<file path="config.mk">
export PLATFORM = ihp-sg13g2
export DESIGN_NAME = uart_rx_byte
export DESIGN_NICKNAME = d
export VERILOG_FILES = /design/src/rtl/uart_pkg.sv /design/src/rtl/uart_rx_sync.sv /design/src/rtl/uart_rx_byte.sv
export SDC_FILE = /design/constraint.sdc
export NUM_CORES = 1
export LEC_CHECK = 0
export ABC_AREA = 1
export BUFFER_PORTS_ARGS = -buffer_cell sg13g2_buf_2
export CAP_MARGIN = 15
export CORE_MARGIN = 35
export CORE_UTILIZATION = 40
export CTS_CLUSTER_SIZE = 5
export DETAILED_ROUTE_END_ITERATION = 7
export GPL_TIMING_DRIVEN = 0
export PLACE_DENSITY = 0.6
export SYNTH_ARGS = -nofsm -noshare
export SYNTH_HDL_FRONTEND = slang
export SYNTH_SLANG_ARGS = --single-unit
</file>
<file path="constraint.sdc">
create_clock -name clk -period 1.3 [get_ports clk]
set_input_delay 0.13 -clock clk [delete_from_list [all_inputs] [get_ports clk]]
set_output_delay 0.13 -clock clk [all_outputs]
set_load 0.005 [all_outputs]
</file>
<file path="src/rtl/uart_pkg.sv">
// ----------------------------------------------------------------------------
// uart_pkg
// Shared definitions for the UART receive path: the receiver FSM state type,
// the default bit period and the frame data width.
// No ports (package).
// ----------------------------------------------------------------------------
package uart_pkg;

    // Clock cycles per serial bit at the board's system clock rate.
    localparam int UART_CLKS_PER_BIT_DEFAULT = 2320;

    // Data bits per frame (8N1).
    localparam int UART_DATA_BITS = 8;

    // Receiver FSM states. BREAK holds off after a framing error until the line
    // returns high, so a line held low cannot produce repeated frames.
    typedef enum logic [2:0] {
        IDLE  = 3'd0,
        START = 3'd1,
        DATA  = 3'd2,
        STOP  = 3'd3,
        BREAK = 3'd4
    } uart_state_e;

endpackage : uart_pkg

</file>
<file path="src/rtl/uart_rx_sync.sv">
// ----------------------------------------------------------------------------
// uart_rx_sync
// Two-flop synchroniser that brings the asynchronous serial line into the clk
// domain. Both flops reset to 1, which is the idle level of the line, so that
// leaving reset never looks like a start bit.
// Ports:
//   clk   in  system clock
//   rst_n in  asynchronous active-low reset
//   d_i   in  asynchronous input
//   q_o   out synchronised output, two cycles behind d_i
// ----------------------------------------------------------------------------
module uart_rx_sync (
    input  logic clk,
    input  logic rst_n,
    input  logic d_i,
    output logic q_o
);

    logic meta_q;
    logic sync_q;

    // First flop may go metastable; the second gives it a full cycle to settle
    // before anything downstream looks at the value.
    always_ff @(posedge clk or negedge rst_n) begin
        if (!rst_n) begin
            meta_q <= 1'b1;
            sync_q <= 1'b1;
        end else begin
            meta_q <= d_i;
            sync_q <= meta_q;
        end
    end

    assign q_o = sync_q;

endmodule : uart_rx_sync

</file>
<file path="src/rtl/uart_rx_byte.sv">
// ----------------------------------------------------------------------------
// uart_rx_byte
// 8N1 UART receiver (LSB first). The byte is handed to the consumer with a
// level valid/ack handshake; a byte that arrives while the previous one is
// still unacknowledged is dropped and flagged with the sticky overrun bit.
// Ports:
//   clk       in   system clock, all logic on posedge
//   rst_n     in   asynchronous active-low reset
//   rx        in   asynchronous serial input, idle high
//   rx_ack    in   consumer acknowledge, honoured while rx_valid is high
//   rx_data   out  last correctly framed byte
//   rx_valid  out  high while rx_data holds an unacknowledged byte
//   frame_err out  one-cycle pulse when the stop bit samples low
//   overrun   out  sticky, a byte was lost because rx_valid was still high
//   busy      out  high whenever the receiver is not idle
// ----------------------------------------------------------------------------
module uart_rx_byte
    import uart_pkg::*;
#(
    parameter int CLKS_PER_BIT = UART_CLKS_PER_BIT_DEFAULT,
    parameter int HALF_BIT     = CLKS_PER_BIT / 2
) (
    input  logic                      clk,
    input  logic                      rst_n,
    input  logic                      rx,
    input  logic                      rx_ack,
    output logic [UART_DATA_BITS-1:0] rx_data,
    output logic                      rx_valid,
    output logic                      frame_err,
    output logic                      overrun,
    output logic                      busy
);

    localparam int CNT_W = $clog2(CLKS_PER_BIT);
    localparam int IDX_W = $clog2(UART_DATA_BITS);

    localparam logic [CNT_W-1:0] CNT_BIT_LAST  = CNT_W'(CLKS_PER_BIT - 1);
    localparam logic [CNT_W-1:0] CNT_HALF_LAST = CNT_W'(HALF_BIT - 1);
    localparam logic [IDX_W-1:0] IDX_LAST      = IDX_W'(UART_DATA_BITS - 1);

    logic                      rx_s;
    logic                      commit;

    uart_state_e               state_q,     state_d;
    logic [CNT_W-1:0]          cnt_q,       cnt_d;
    logic [IDX_W-1:0]          bit_idx_q,   bit_idx_d;
    logic [UART_DATA_BITS-1:0] shreg_q,     shreg_d;
    logic [UART_DATA_BITS-1:0] rx_data_q,   rx_data_d;
    logic                      rx_valid_q,  rx_valid_d;
    logic                      frame_err_q, frame_err_d;
    logic                      overrun_q,   overrun_d;

    uart_rx_sync u_sync (
        .clk   (clk),
        .rst_n (rst_n),
        .d_i   (rx),
        .q_o   (rx_s)
    );

    // Frame sequencing. The start bit is re-checked at its midpoint, and from
    // then on every data and stop bit is sampled one full bit period later, so
    // all samples land near the middle of their bit. cnt restarts at 0 on every
    // state entry; IDLE and BREAK hold it at 0 so the next state starts clean.
    always_comb begin
        state_d     = state_q;
        cnt_d       = cnt_q + 1'b1;
        bit_idx_d   = bit_idx_q;
        shreg_d     = shreg_q;
        frame_err_d = 1'b0;
        commit      = 1'b0;

        case (state_q)
            IDLE: begin
                cnt_d = '0;
                if (!rx_s) begin
                    state_d = START;
                end
            end
            START: begin
                if (cnt_q == CNT_HALF_LAST) begin
                    cnt_d     = '0;
                    bit_idx_d = '0;
                    state_d   = rx_s ? IDLE : DATA;
                end
            end
            DATA: begin
                if (cnt_q == CNT_BIT_LAST) begin
                    cnt_d            = '0;
                    shreg_d[bit_idx_q] = rx_s;
                    if (bit_idx_q == IDX_LAST) begin
                        state_d = STOP;
                    end else begin
                        bit_idx_d = bit_idx_q + 1'b1;
                    end
                end
            end
            STOP: begin
                if (cnt_q == CNT_BIT_LAST) begin
                    cnt_d = '0;
                    if (rx_s) begin
                        commit  = 1'b1;
                        state_d = IDLE;
                    end else begin
                        frame_err_d = 1'b1;
                        shreg_d     = '0;
                        state_d     = BREAK;
                    end
                end
            end
            BREAK: begin
                cnt_d = '0;
                if (rx_s) begin
                    state_d = IDLE;
                end
            end
            default: begin
                cnt_d   = '0;
                state_d = IDLE;
            end
        endcase
    end

    // Consumer handshake. A commit takes priority over an acknowledge in the
    // same cycle: the ack frees the slot and the new byte lands in it at once,
    // leaving overrun as it was. Without an ack the held byte wins and the new
    // one is dropped.
    always_comb begin
        rx_data_d  = rx_data_q;
        rx_valid_d = rx_valid_q;
        overrun_d  = overrun_q;

        if (commit) begin
            if (!rx_valid_q || rx_ack) begin
                rx_data_d  = shreg_q;
                rx_valid_d = 1'b1;
            end else begin
                overrun_d = 1'b1;
            end
        end else if (rx_valid_q && rx_ack) begin
            rx_valid_d = 1'b0;
            overrun_d  = 1'b0;
        end
    end

    // State and output registers; reset drops any frame in progress and any
    // byte still waiting for the consumer.
    always_ff @(posedge clk or negedge rst_n) begin
        if (!rst_n) begin
            state_q     <= IDLE;
            cnt_q       <= '0;
            bit_idx_q   <= '0;
            shreg_q     <= '0;
            rx_data_q   <= '0;
            rx_valid_q  <= 1'b0;
            frame_err_q <= 1'b0;
            overrun_q   <= 1'b0;
        end else begin
            state_q     <= state_d;
            cnt_q       <= cnt_d;
            bit_idx_q   <= bit_idx_d;
            shreg_q     <= shreg_d;
            rx_data_q   <= rx_data_d;
            rx_valid_q  <= rx_valid_d;
            frame_err_q <= frame_err_d;
            overrun_q   <= overrun_d;
        end
    end

    assign rx_data   = rx_data_q;
    assign rx_valid  = rx_valid_q;
    assign frame_err = frame_err_q;
    assign overrun   = overrun_q;
    assign busy      = (state_q != IDLE);

endmodule : uart_rx_byte

</file>
<file path="ihp-sg13g2_excerpts/config.mk">
# Excerpt of ihp-sg13g2/config.mk
# A value set with ?= is a default, which the design's own settings replace.
export DONT_USE_CELLS += \
sg13g2_lgcp_1 \
sg13g2_sighold \
sg13g2_slgcp_1 \
sg13g2_dfrbp_2
export CORE_MARGIN ?= 17.5
export PLACE_DENSITY ?= 0.65
export MIN_ROUTING_LAYER    ?= Metal2
export MAX_ROUTING_LAYER    ?= Metal5
</file>
<file path="ihp-sg13g2_excerpts/tech.lef">
# Excerpt of ihp-sg13g2/lef/sg13g2_tech.lef
LAYER Metal1
  TYPE ROUTING ;
  DIRECTION HORIZONTAL ;
  PITCH 0.42 ;
  WIDTH 0.16 ;
END Metal1
LAYER Metal2
  TYPE ROUTING ;
  DIRECTION VERTICAL ;
  PITCH 0.48 ;
  WIDTH 0.20 ;
END Metal2
LAYER Metal3
  TYPE ROUTING ;
  DIRECTION HORIZONTAL ;
  PITCH 0.42 ;
  WIDTH 0.20 ;
END Metal3
LAYER Metal4
  TYPE ROUTING ;
  DIRECTION VERTICAL ;
  PITCH 0.48 ;
  WIDTH 0.20 ;
END Metal4
LAYER Metal5
  TYPE ROUTING ;
  DIRECTION HORIZONTAL ;
  PITCH 0.42 ;
  WIDTH 0.20 ;
END Metal5
# Excerpt of ihp-sg13g2/lef/sg13g2_stdcell.lef
SITE CoreSite
  CLASS CORE ;
  SIZE 0.48 BY 3.78 ;
END CoreSite
</file>
<file path="ihp-sg13g2_excerpts/setRC.tcl">
# Excerpt of ihp-sg13g2/setRC.tcl
# kohm/um and pF/um, for estimates until the routed wires are extracted.
set_layer_rc -layer Metal2 -resistance 2.53519E-03 -capacitance 1.69121E-04
set_layer_rc -layer Metal3 -resistance 1.54329E-03 -capacitance 1.82832E-04
set_layer_rc -layer Metal4 -resistance 6.31424E-04 -capacitance 1.66454E-04
set_layer_rc -layer Metal5 -resistance 6.84051E-04 -capacitance 8.57431E-05
set_wire_rc -signal -resistance 2.07259E-03 -capacitance 1.73072E-04
set_wire_rc -clock -resistance 2.48603E-03 -capacitance 1.44812E-04
</file>
<file path="ihp-sg13g2_excerpts/cells.lib">
/* An excerpt, not the whole library; the values are those that the flow read. It holds, for a
   selection of cell families, the type with the most total area after synthesis. Some cells of the
   worst setup path after synthesis are included. Delay tables are given for some arcs of that path,
   cut to the rows and columns near its slews and loads. Other cells, attributes and tables are
   omitted. */
/* ihp-sg13g2/lib/sg13g2_stdcell_typ_1p20V_25C.lib */
library (sg13g2_stdcell_typ_1p20V_25C) {
  delay_model : table_lookup;
  capacitive_load_unit (1,pf);
  leakage_power_unit : "1pW";
  time_unit : "1ns";
  voltage_unit : "1V";
  nom_temperature : 25;
  nom_voltage : 1.2;
  operating_conditions (sg13g2_stdcell_typ_1p20V_25C) {
    process : 1;
    temperature : 25;
    voltage : 1.2;
  }
  lu_table_template (TIMING_DELAY_7x7ds1) {
    variable_1 : input_net_transition;
    variable_2 : total_output_net_capacitance;
  }
  cell (sg13g2_dfrbpq_1) {
    area : 48.9888;
    cell_leakage_power : 510.516;
    pin (Q) {
      direction : "output";
      function : "IQ";
      max_capacitance : 0.3;
      timing () {
        related_pin : "CLK";
        timing_sense : non_unate;
        timing_type : rising_edge;
        cell_rise (TIMING_DELAY_7x7ds1) {
          index_1 ("0.0186, 0.0966");
          index_2 ("0.001, 0.0234");
          values ( \
            "0.156312, 0.221556", \
            "0.193883, 0.259702" \
          );
        }
      }
    }
    pin (CLK) {
      direction : "input";
      capacitance : 0.00276968;
    }
    pin (D) {
      direction : "input";
      capacitance : 0.00141962;
    }
    pin (RESET_B) {
      direction : "input";
      capacitance : 0.00508666;
    }
    ff (IQ,IQN) {
      clear : "RESET_B'";
      clocked_on : "CLK";
      next_state : "D";
    }
  }
  cell (sg13g2_nand2_1) {
    area : 7.2576;
    cell_leakage_power : 81.2456;
    pin (Y) {
      direction : "output";
      function : "!(A*B)";
      max_capacitance : 0.3;
    }
    pin (A) {
      direction : "input";
      capacitance : 0.00288593;
    }
    pin (B) {
      direction : "input";
      capacitance : 0.00297812;
    }
  }
  cell (sg13g2_nand2_2) {
    area : 10.8864;
    pin (Y) {
      direction : "output";
      function : "!(A*B)";
      max_capacitance : 0.6;
      timing () {
        related_pin : "B";
        timing_sense : negative_unate;
        timing_type : combinational;
        cell_fall (TIMING_DELAY_7x7ds1) {
          index_1 ("0.0186, 0.0966");
          index_2 ("0.001, 0.0468, 0.078");
          values ( \
            "0.0335398, 0.133185, 0.199677", \
            "0.0573555, 0.170153, 0.237361" \
          );
        }
      }
    }
    pin (A) {
      direction : "input";
      capacitance : 0.00559162;
    }
    pin (B) {
      direction : "input";
      capacitance : 0.00571313;
    }
  }
  cell (sg13g2_nand3_1) {
    area : 9.072;
    pin (Y) {
      direction : "output";
      function : "!(A*B*C)";
      max_capacitance : 0.3;
      timing () {
        related_pin : "A";
        timing_sense : negative_unate;
        timing_type : combinational;
        cell_fall (TIMING_DELAY_7x7ds1) {
          index_1 ("0.0966, 0.174");
          index_2 ("0.001, 0.0234");
          values ( \
            "0.0694206, 0.217081", \
            "0.0856332, 0.252329" \
          );
        }
      }
    }
    pin (A) {
      direction : "input";
      capacitance : 0.00287977;
    }
    pin (B) {
      direction : "input";
      capacitance : 0.00300949;
    }
    pin (C) {
      direction : "input";
      capacitance : 0.00297917;
    }
  }
  cell (sg13g2_nand4_1) {
    area : 10.8864;
    pin (Y) {
      direction : "output";
      function : "!(A*B*C*D)";
      max_capacitance : 0.3;
      timing () {
        related_pin : "A";
        timing_sense : negative_unate;
        timing_type : combinational;
        cell_fall (TIMING_DELAY_7x7ds1) {
          index_1 ("0.0966, 0.174");
          index_2 ("0.001, 0.0234, 0.039");
          values ( \
            "0.0832838, 0.269501, 0.392465", \
            "0.101703, 0.302745, 0.426483" \
          );
        }
      }
    }
    pin (A) {
      direction : "input";
      capacitance : 0.00287103;
    }
    pin (B) {
      direction : "input";
      capacitance : 0.00301034;
    }
    pin (C) {
      direction : "input";
      capacitance : 0.00302907;
    }
    pin (D) {
      direction : "input";
      capacitance : 0.00299934;
    }
  }
  cell (sg13g2_nor2_1) {
    area : 7.2576;
    cell_leakage_power : 82.9235;
    pin (Y) {
      direction : "output";
      function : "!(A+B)";
      max_capacitance : 0.3;
    }
    pin (A) {
      direction : "input";
      capacitance : 0.00304068;
    }
    pin (B) {
      direction : "input";
      capacitance : 0.00291906;
    }
  }
  cell (sg13g2_nor2b_2) {
    area : 12.7008;
    pin (Y) {
      direction : "output";
      function : "!(A+!B_N)";
      max_capacitance : 0.6;
      timing () {
        related_pin : "B_N";
        timing_sense : positive_unate;
        timing_type : combinational;
        cell_rise (TIMING_DELAY_7x7ds1) {
          index_1 ("0.0186, 0.0966");
          index_2 ("0.001, 0.0468, 0.078");
          values ( \
            "0.0785573, 0.213982, 0.30378", \
            "0.116584, 0.252127, 0.34221" \
          );
        }
      }
    }
    pin (A) {
      direction : "input";
      capacitance : 0.00567165;
    }
    pin (B_N) {
      direction : "input";
      capacitance : 0.00268047;
    }
  }
  cell (sg13g2_nor3_2) {
    area : 16.3296;
    pin (Y) {
      direction : "output";
      function : "!(A+B+C)";
      max_capacitance : 0.6;
      timing () {
        related_pin : "C";
        timing_sense : negative_unate;
        timing_type : combinational;
        cell_rise (TIMING_DELAY_7x7ds1) {
          index_1 ("0.0186, 0.0966, 0.174");
          index_2 ("0.001, 0.0468");
          values ( \
            "0.0462979, 0.253526", \
            "0.0695274, 0.282839", \
            "0.0837911, 0.313448" \
          );
        }
      }
    }
    pin (A) {
      direction : "input";
      capacitance : 0.00575969;
    }
    pin (B) {
      direction : "input";
      capacitance : 0.0057518;
    }
    pin (C) {
      direction : "input";
      capacitance : 0.00557185;
    }
  }
}
</file>
Use of the excerpt's cells after synthesis
- instances and area (cell type ; number ; area (sq um)):
    dfrbpq_1 ; 39 ; 1910.6
    nand2_1 ; 48 ; 348.4
    nor2_1 ; 35 ; 254.0
    nand2_2 ; 6 ; 65.3
    nand3_1 ; 7 ; 63.5
    nor3_2 ; 3 ; 49.0
    nand4_1 ; 3 ; 32.7
    nor2b_2 ; 2 ; 25.4
    other types (13) ; 93 ; 747.5
    total ; 236 ; 3496.3

Cell delays on the worst setup path before layout
No wires, ideal clock.
- kind: reg2reg
- launch clock arrival: 0.0000 ns
- arcs (cell type ; arc ; edges ; input transition (ns) ; fanout ; load (pF) ; cell delay (ns)):
    dfrbpq_1 ; CLK->Q ; rise->rise ; 0.0000 ; 3 ; 0.0120 ; 0.1792
    nand2_2 ; B->Y ; rise->fall ; 0.0592 ; 4 ; 0.0142 ; 0.0767
    nor3_2 ; C->Y ; fall->rise ; 0.0582 ; 4 ; 0.0148 ; 0.1213
    nand4_1 ; A->Y ; rise->fall ; 0.1317 ; 3 ; 0.0111 ; 0.1783
    nor3_2 ; C->Y ; fall->rise ; 0.1674 ; 5 ; 0.0175 ; 0.1646
    nand3_1 ; A->Y ; rise->fall ; 0.1609 ; 1 ; 0.0029 ; 0.0968
    nand2b_1 ; B->Y ; fall->rise ; 0.0733 ; 1 ; 0.0027 ; 0.0504
    nor2b_2 ; B_N->Y ; rise->rise ; 0.0369 ; 1 ; 0.0014 ; 0.0887
- arrival time: 0.9560 ns
- required time: 1.1810 ns
- setup slack: 0.2250 ns

==> flow_metrics.py <==
metrics = {
    "sta": {
        "fin_ws_ns": 0.0283,
        "timing.final.hold_violations": 0,
        "setup_viol": 0,
        "fin_crit_sh_pct": 97.8,
        "slew_headroom_pct": 85.5,
        "fin_tns_setup_ns": 0,
        "rsz0062_at_grt": "true",
        "min_period_ns": 1.27,
        "fmax_mhz": 786,
        "finalMaxSlewViolations": 0,
        "skew_ns": 0.00763,
        "worst_slew_pin_slew_ns": 0.363,
        "drv_fanout": 0,
        "holdWs_ns": 0.150,
    },
    "logic_synthesis": {
        "synth_top_cell_by_area": "dfrbpq_1",
        "synth_top_cells_by_area": "dfrbpq_1 55%, nand2_1 10%, nor2_1 7.3%, o21ai_1 5.7%, inv_1 5.6%",
        "yosysUniqueCellTypes": 21,
        "netlist.area_leader.share_pct": 54.6,
        "netlist_area_um2": 3500,
        "ys_seq_area_share_pct": 54.6,
        "synth.avg_cell_area_um2": 14.8,
        "ys_ff_latch": 39,
        "postSynth.topFlopCell": "dfrbpq_1",
        "synth_fp_nets": 240,
        "netlist_instances": 236,
        "yosysMostFrequentCell": "nand2_1",
        "synth_warnings": 1,
        "synth_common_cells": "48 x nand2_1, 39 x dfrbpq_1, 36 x inv_1",
    },
    "critical_path": {
        "required_ns": 1.41,
        "worstPathCellList": "nand2_2 -> nor3_2 -> nand4_1 -> buf_2 -> nor3_2 -> nand3_1 -> nand2b_1 -> nor2b_2",
        "cp_data_arrival_time_ns": 1.38,
        "cp_slowest_cell": "dfrbpq_1",
        "crit_path_start": "cnt_q[0]",
        "r2r_cells": 8,
        "crit_family": "simple AND/OR/NAND/NOR gates",
        "cp_common_cell": "nor3_2",
        "r2r_start": "cnt_q[0]",
        "reg2reg_to": "cnt_q[11]",
        "path_buf_inv": 1,
        "slowest_delay_ns": 0.21,
        "path_depth": 8,
        "crit_type": "register to register",
        "cp_max_fo": 5,
        "cp-start-kind": "register",
        "reg2reg_slack_ns": 0.03,
        "worstSetupEndpoint": "cnt_q[11]",
        "end_kind": "register",
    },
    "global_routing": {
        "grt_pass1_wl_um": 8810,
        "overflow": 0,
        "antenna_found_initial": 0,
        "grt_pass1_vias": 1583,
        "grt_max_degree": 9,
        "grt_usage_pct": 2.96,
    },
    "route": {
        "wirelength_metal2_um": 2820,
        "wirelength_um": 5620,
        "drt_first_iter_violations": 50,
        "drc": 0,
        "wl_metal4_um": 53,
        "vias": 1557,
        "ant_nets": 0,
        "wl_per_cell_um": 20.2,
        "drt-pass1-iter-count": 4,
        "vias_per_cell": 5.58,
        "wl_metal3_um": 2750,
    },
    "pwr": {
        "leakage_uw": 0.275,
        "power_uw": 2940,
        "powerDensity_nw_per_um2": 745,
        "max-vdd-ir-drop_v": 0.00914,
    },
    "cts": {
        "cts_max_path_buffers": 2,
        "root_buffer": "buf_4",
        "clock-sinks": 39,
        "clkTransAtPathRegs_ns": 0.04,
        "insertion_delay_ns": 0.23,
        "htree_levels": 3,
        "cts_made_buffers": 9,
        "cts_tree": "done",
    },
    "final_layout": {
        "nNetsFinal": 284,
        "fillers": 482,
        "antennaDiodeCount": 0,
        "drive_gt1_share_pct": 17.6,
        "multi_input_comb_area_um2": 1380,
        "seq_area_um2": 1910,
        "area_growth_pct": 13.0,
    },
    "floorplan": {
        "die_h_um": 163,
        "die_x_um": 163,
        "tap_cells": 0,
        "core_area_um2": 8100,
        "io_pins": 16,
        "dieArea_um2": 26700,
        "rows": 23,
        "start_util_pct": 43.2,
    },
    "min_path": {
        "hold_path.class": "input pin to register",
    },
    "run": {
        "cap_violations": 0,
    },
    "placement": {
        "place.gp.congestion": 0.480,
        "dp_slack_ns": -0.0891,
        "dp.final_hpwl_um": 4300,
        "numPortBuffers": 15,
    },
    "status": {
        "run_status": "completed",
    },
}
==> through the flow <==
stage | utilization [%] | std cells | cell area (um2)
after floorplan | - | 236 | 3500
after global placement | 44.9 | 251 | 3630
after detailed placement | 45.7 | 260 | 3700
after CTS | 47.7 | 273 | 3860
after global routing | 48.8 | 279 | 3950
final | 48.8 | 279 | 3950
==> timing repair <==
item | CTS | global route
setup endpoints to repair | 6 | 23
resized for setup | 0 | 6
pin swaps | 1 | 4
hold buffers | 1 | 0
endpoints found under the hold margin | 1 | 0
setup buffers | 2 | 6
==> kinds of logic (layout without fill, tap and decap cells) <==
kind of cell | after synthesis | after routing | synth area share, %
simple gates | 131 | 131 | 31.8
compound gates | 27 | 27 | 7.01
buf+inv | 39 | 82 | 6.54
flops | 39 | 39 | 54.6
==> state kept, by name (all words and copies together) (netlist names) <==
name / cells
cnt_q: 12
rx_data: 8
shreg_q: 8
bit_idx_q: 3
state_q: 3
frame_err: 1
overrun: 1
rx_valid: 1
u_sync.meta_q: 1
u_sync.q_o: 1
==> layout make-up <==
cell class | count | area share (%)
Buffer | 2 | 0.551
Clock buffer | 9 | 3.31
Clock inverter | 1 | 0.138
Inverter | 37 | 5.28
Multi-Input combinational cell | 158 | 34.8
Sequential cell | 39 | 48.3
Timing Repair Buffer | 33 | 7.58
==> report_power, final <==
part | total (uW) | internal (uW) | switching, uW
clock | 517 | 256 | 261
combinational | 575 | 188 | 387
sequential | 1850 | 1780 | 73.0
==> metal layers <==
metal	GRT usage (%)	share of wire (%)	vias to the layer above
Metal2	6.53	50	686
Metal1	-	-	863
Metal5	0	0	-
Metal4	0	0.94	0
Metal3	5.39	49	8
==> cell usage in the layout (no fill, tap or decap), drive strengths merged <==
master	n
nand4	3
nand2b	5
nand2	54
nor2	36
nand3	7
nor4	3
dlygate4sd3	1
inv	38
o21ai	22
and2	1
buf	43
dfrbpq	39
nor2b	4
nor3	18
a21oi	5
==> worst reg2reg max path: cells and delay by family, from the launching register on <==
| kind | cells | stage delay [ns] |
|---|---|---|
| flops | 1 | 0.21 |
| simple gates | 7 | 0.82 |
| buf+inv | 1 | 0.12 |
==> how the worst min path moves through the flow <==
stage                                to  slack (ns)  depth (start not counted)           from
after floorplan           u_sync.meta_q        0.18                          1             rx
after global placement       u_sync.q_o        0.19                          0  u_sync.meta_q
after detailed placement     u_sync.q_o        0.19                          0  u_sync.meta_q
after CTS                      rx_valid        0.14                          4         rx_ack
after global routing            overrun        0.14                          4         rx_ack
final                           overrun        0.15                          4         rx_ack
Power figures use the tool's default switching activity.
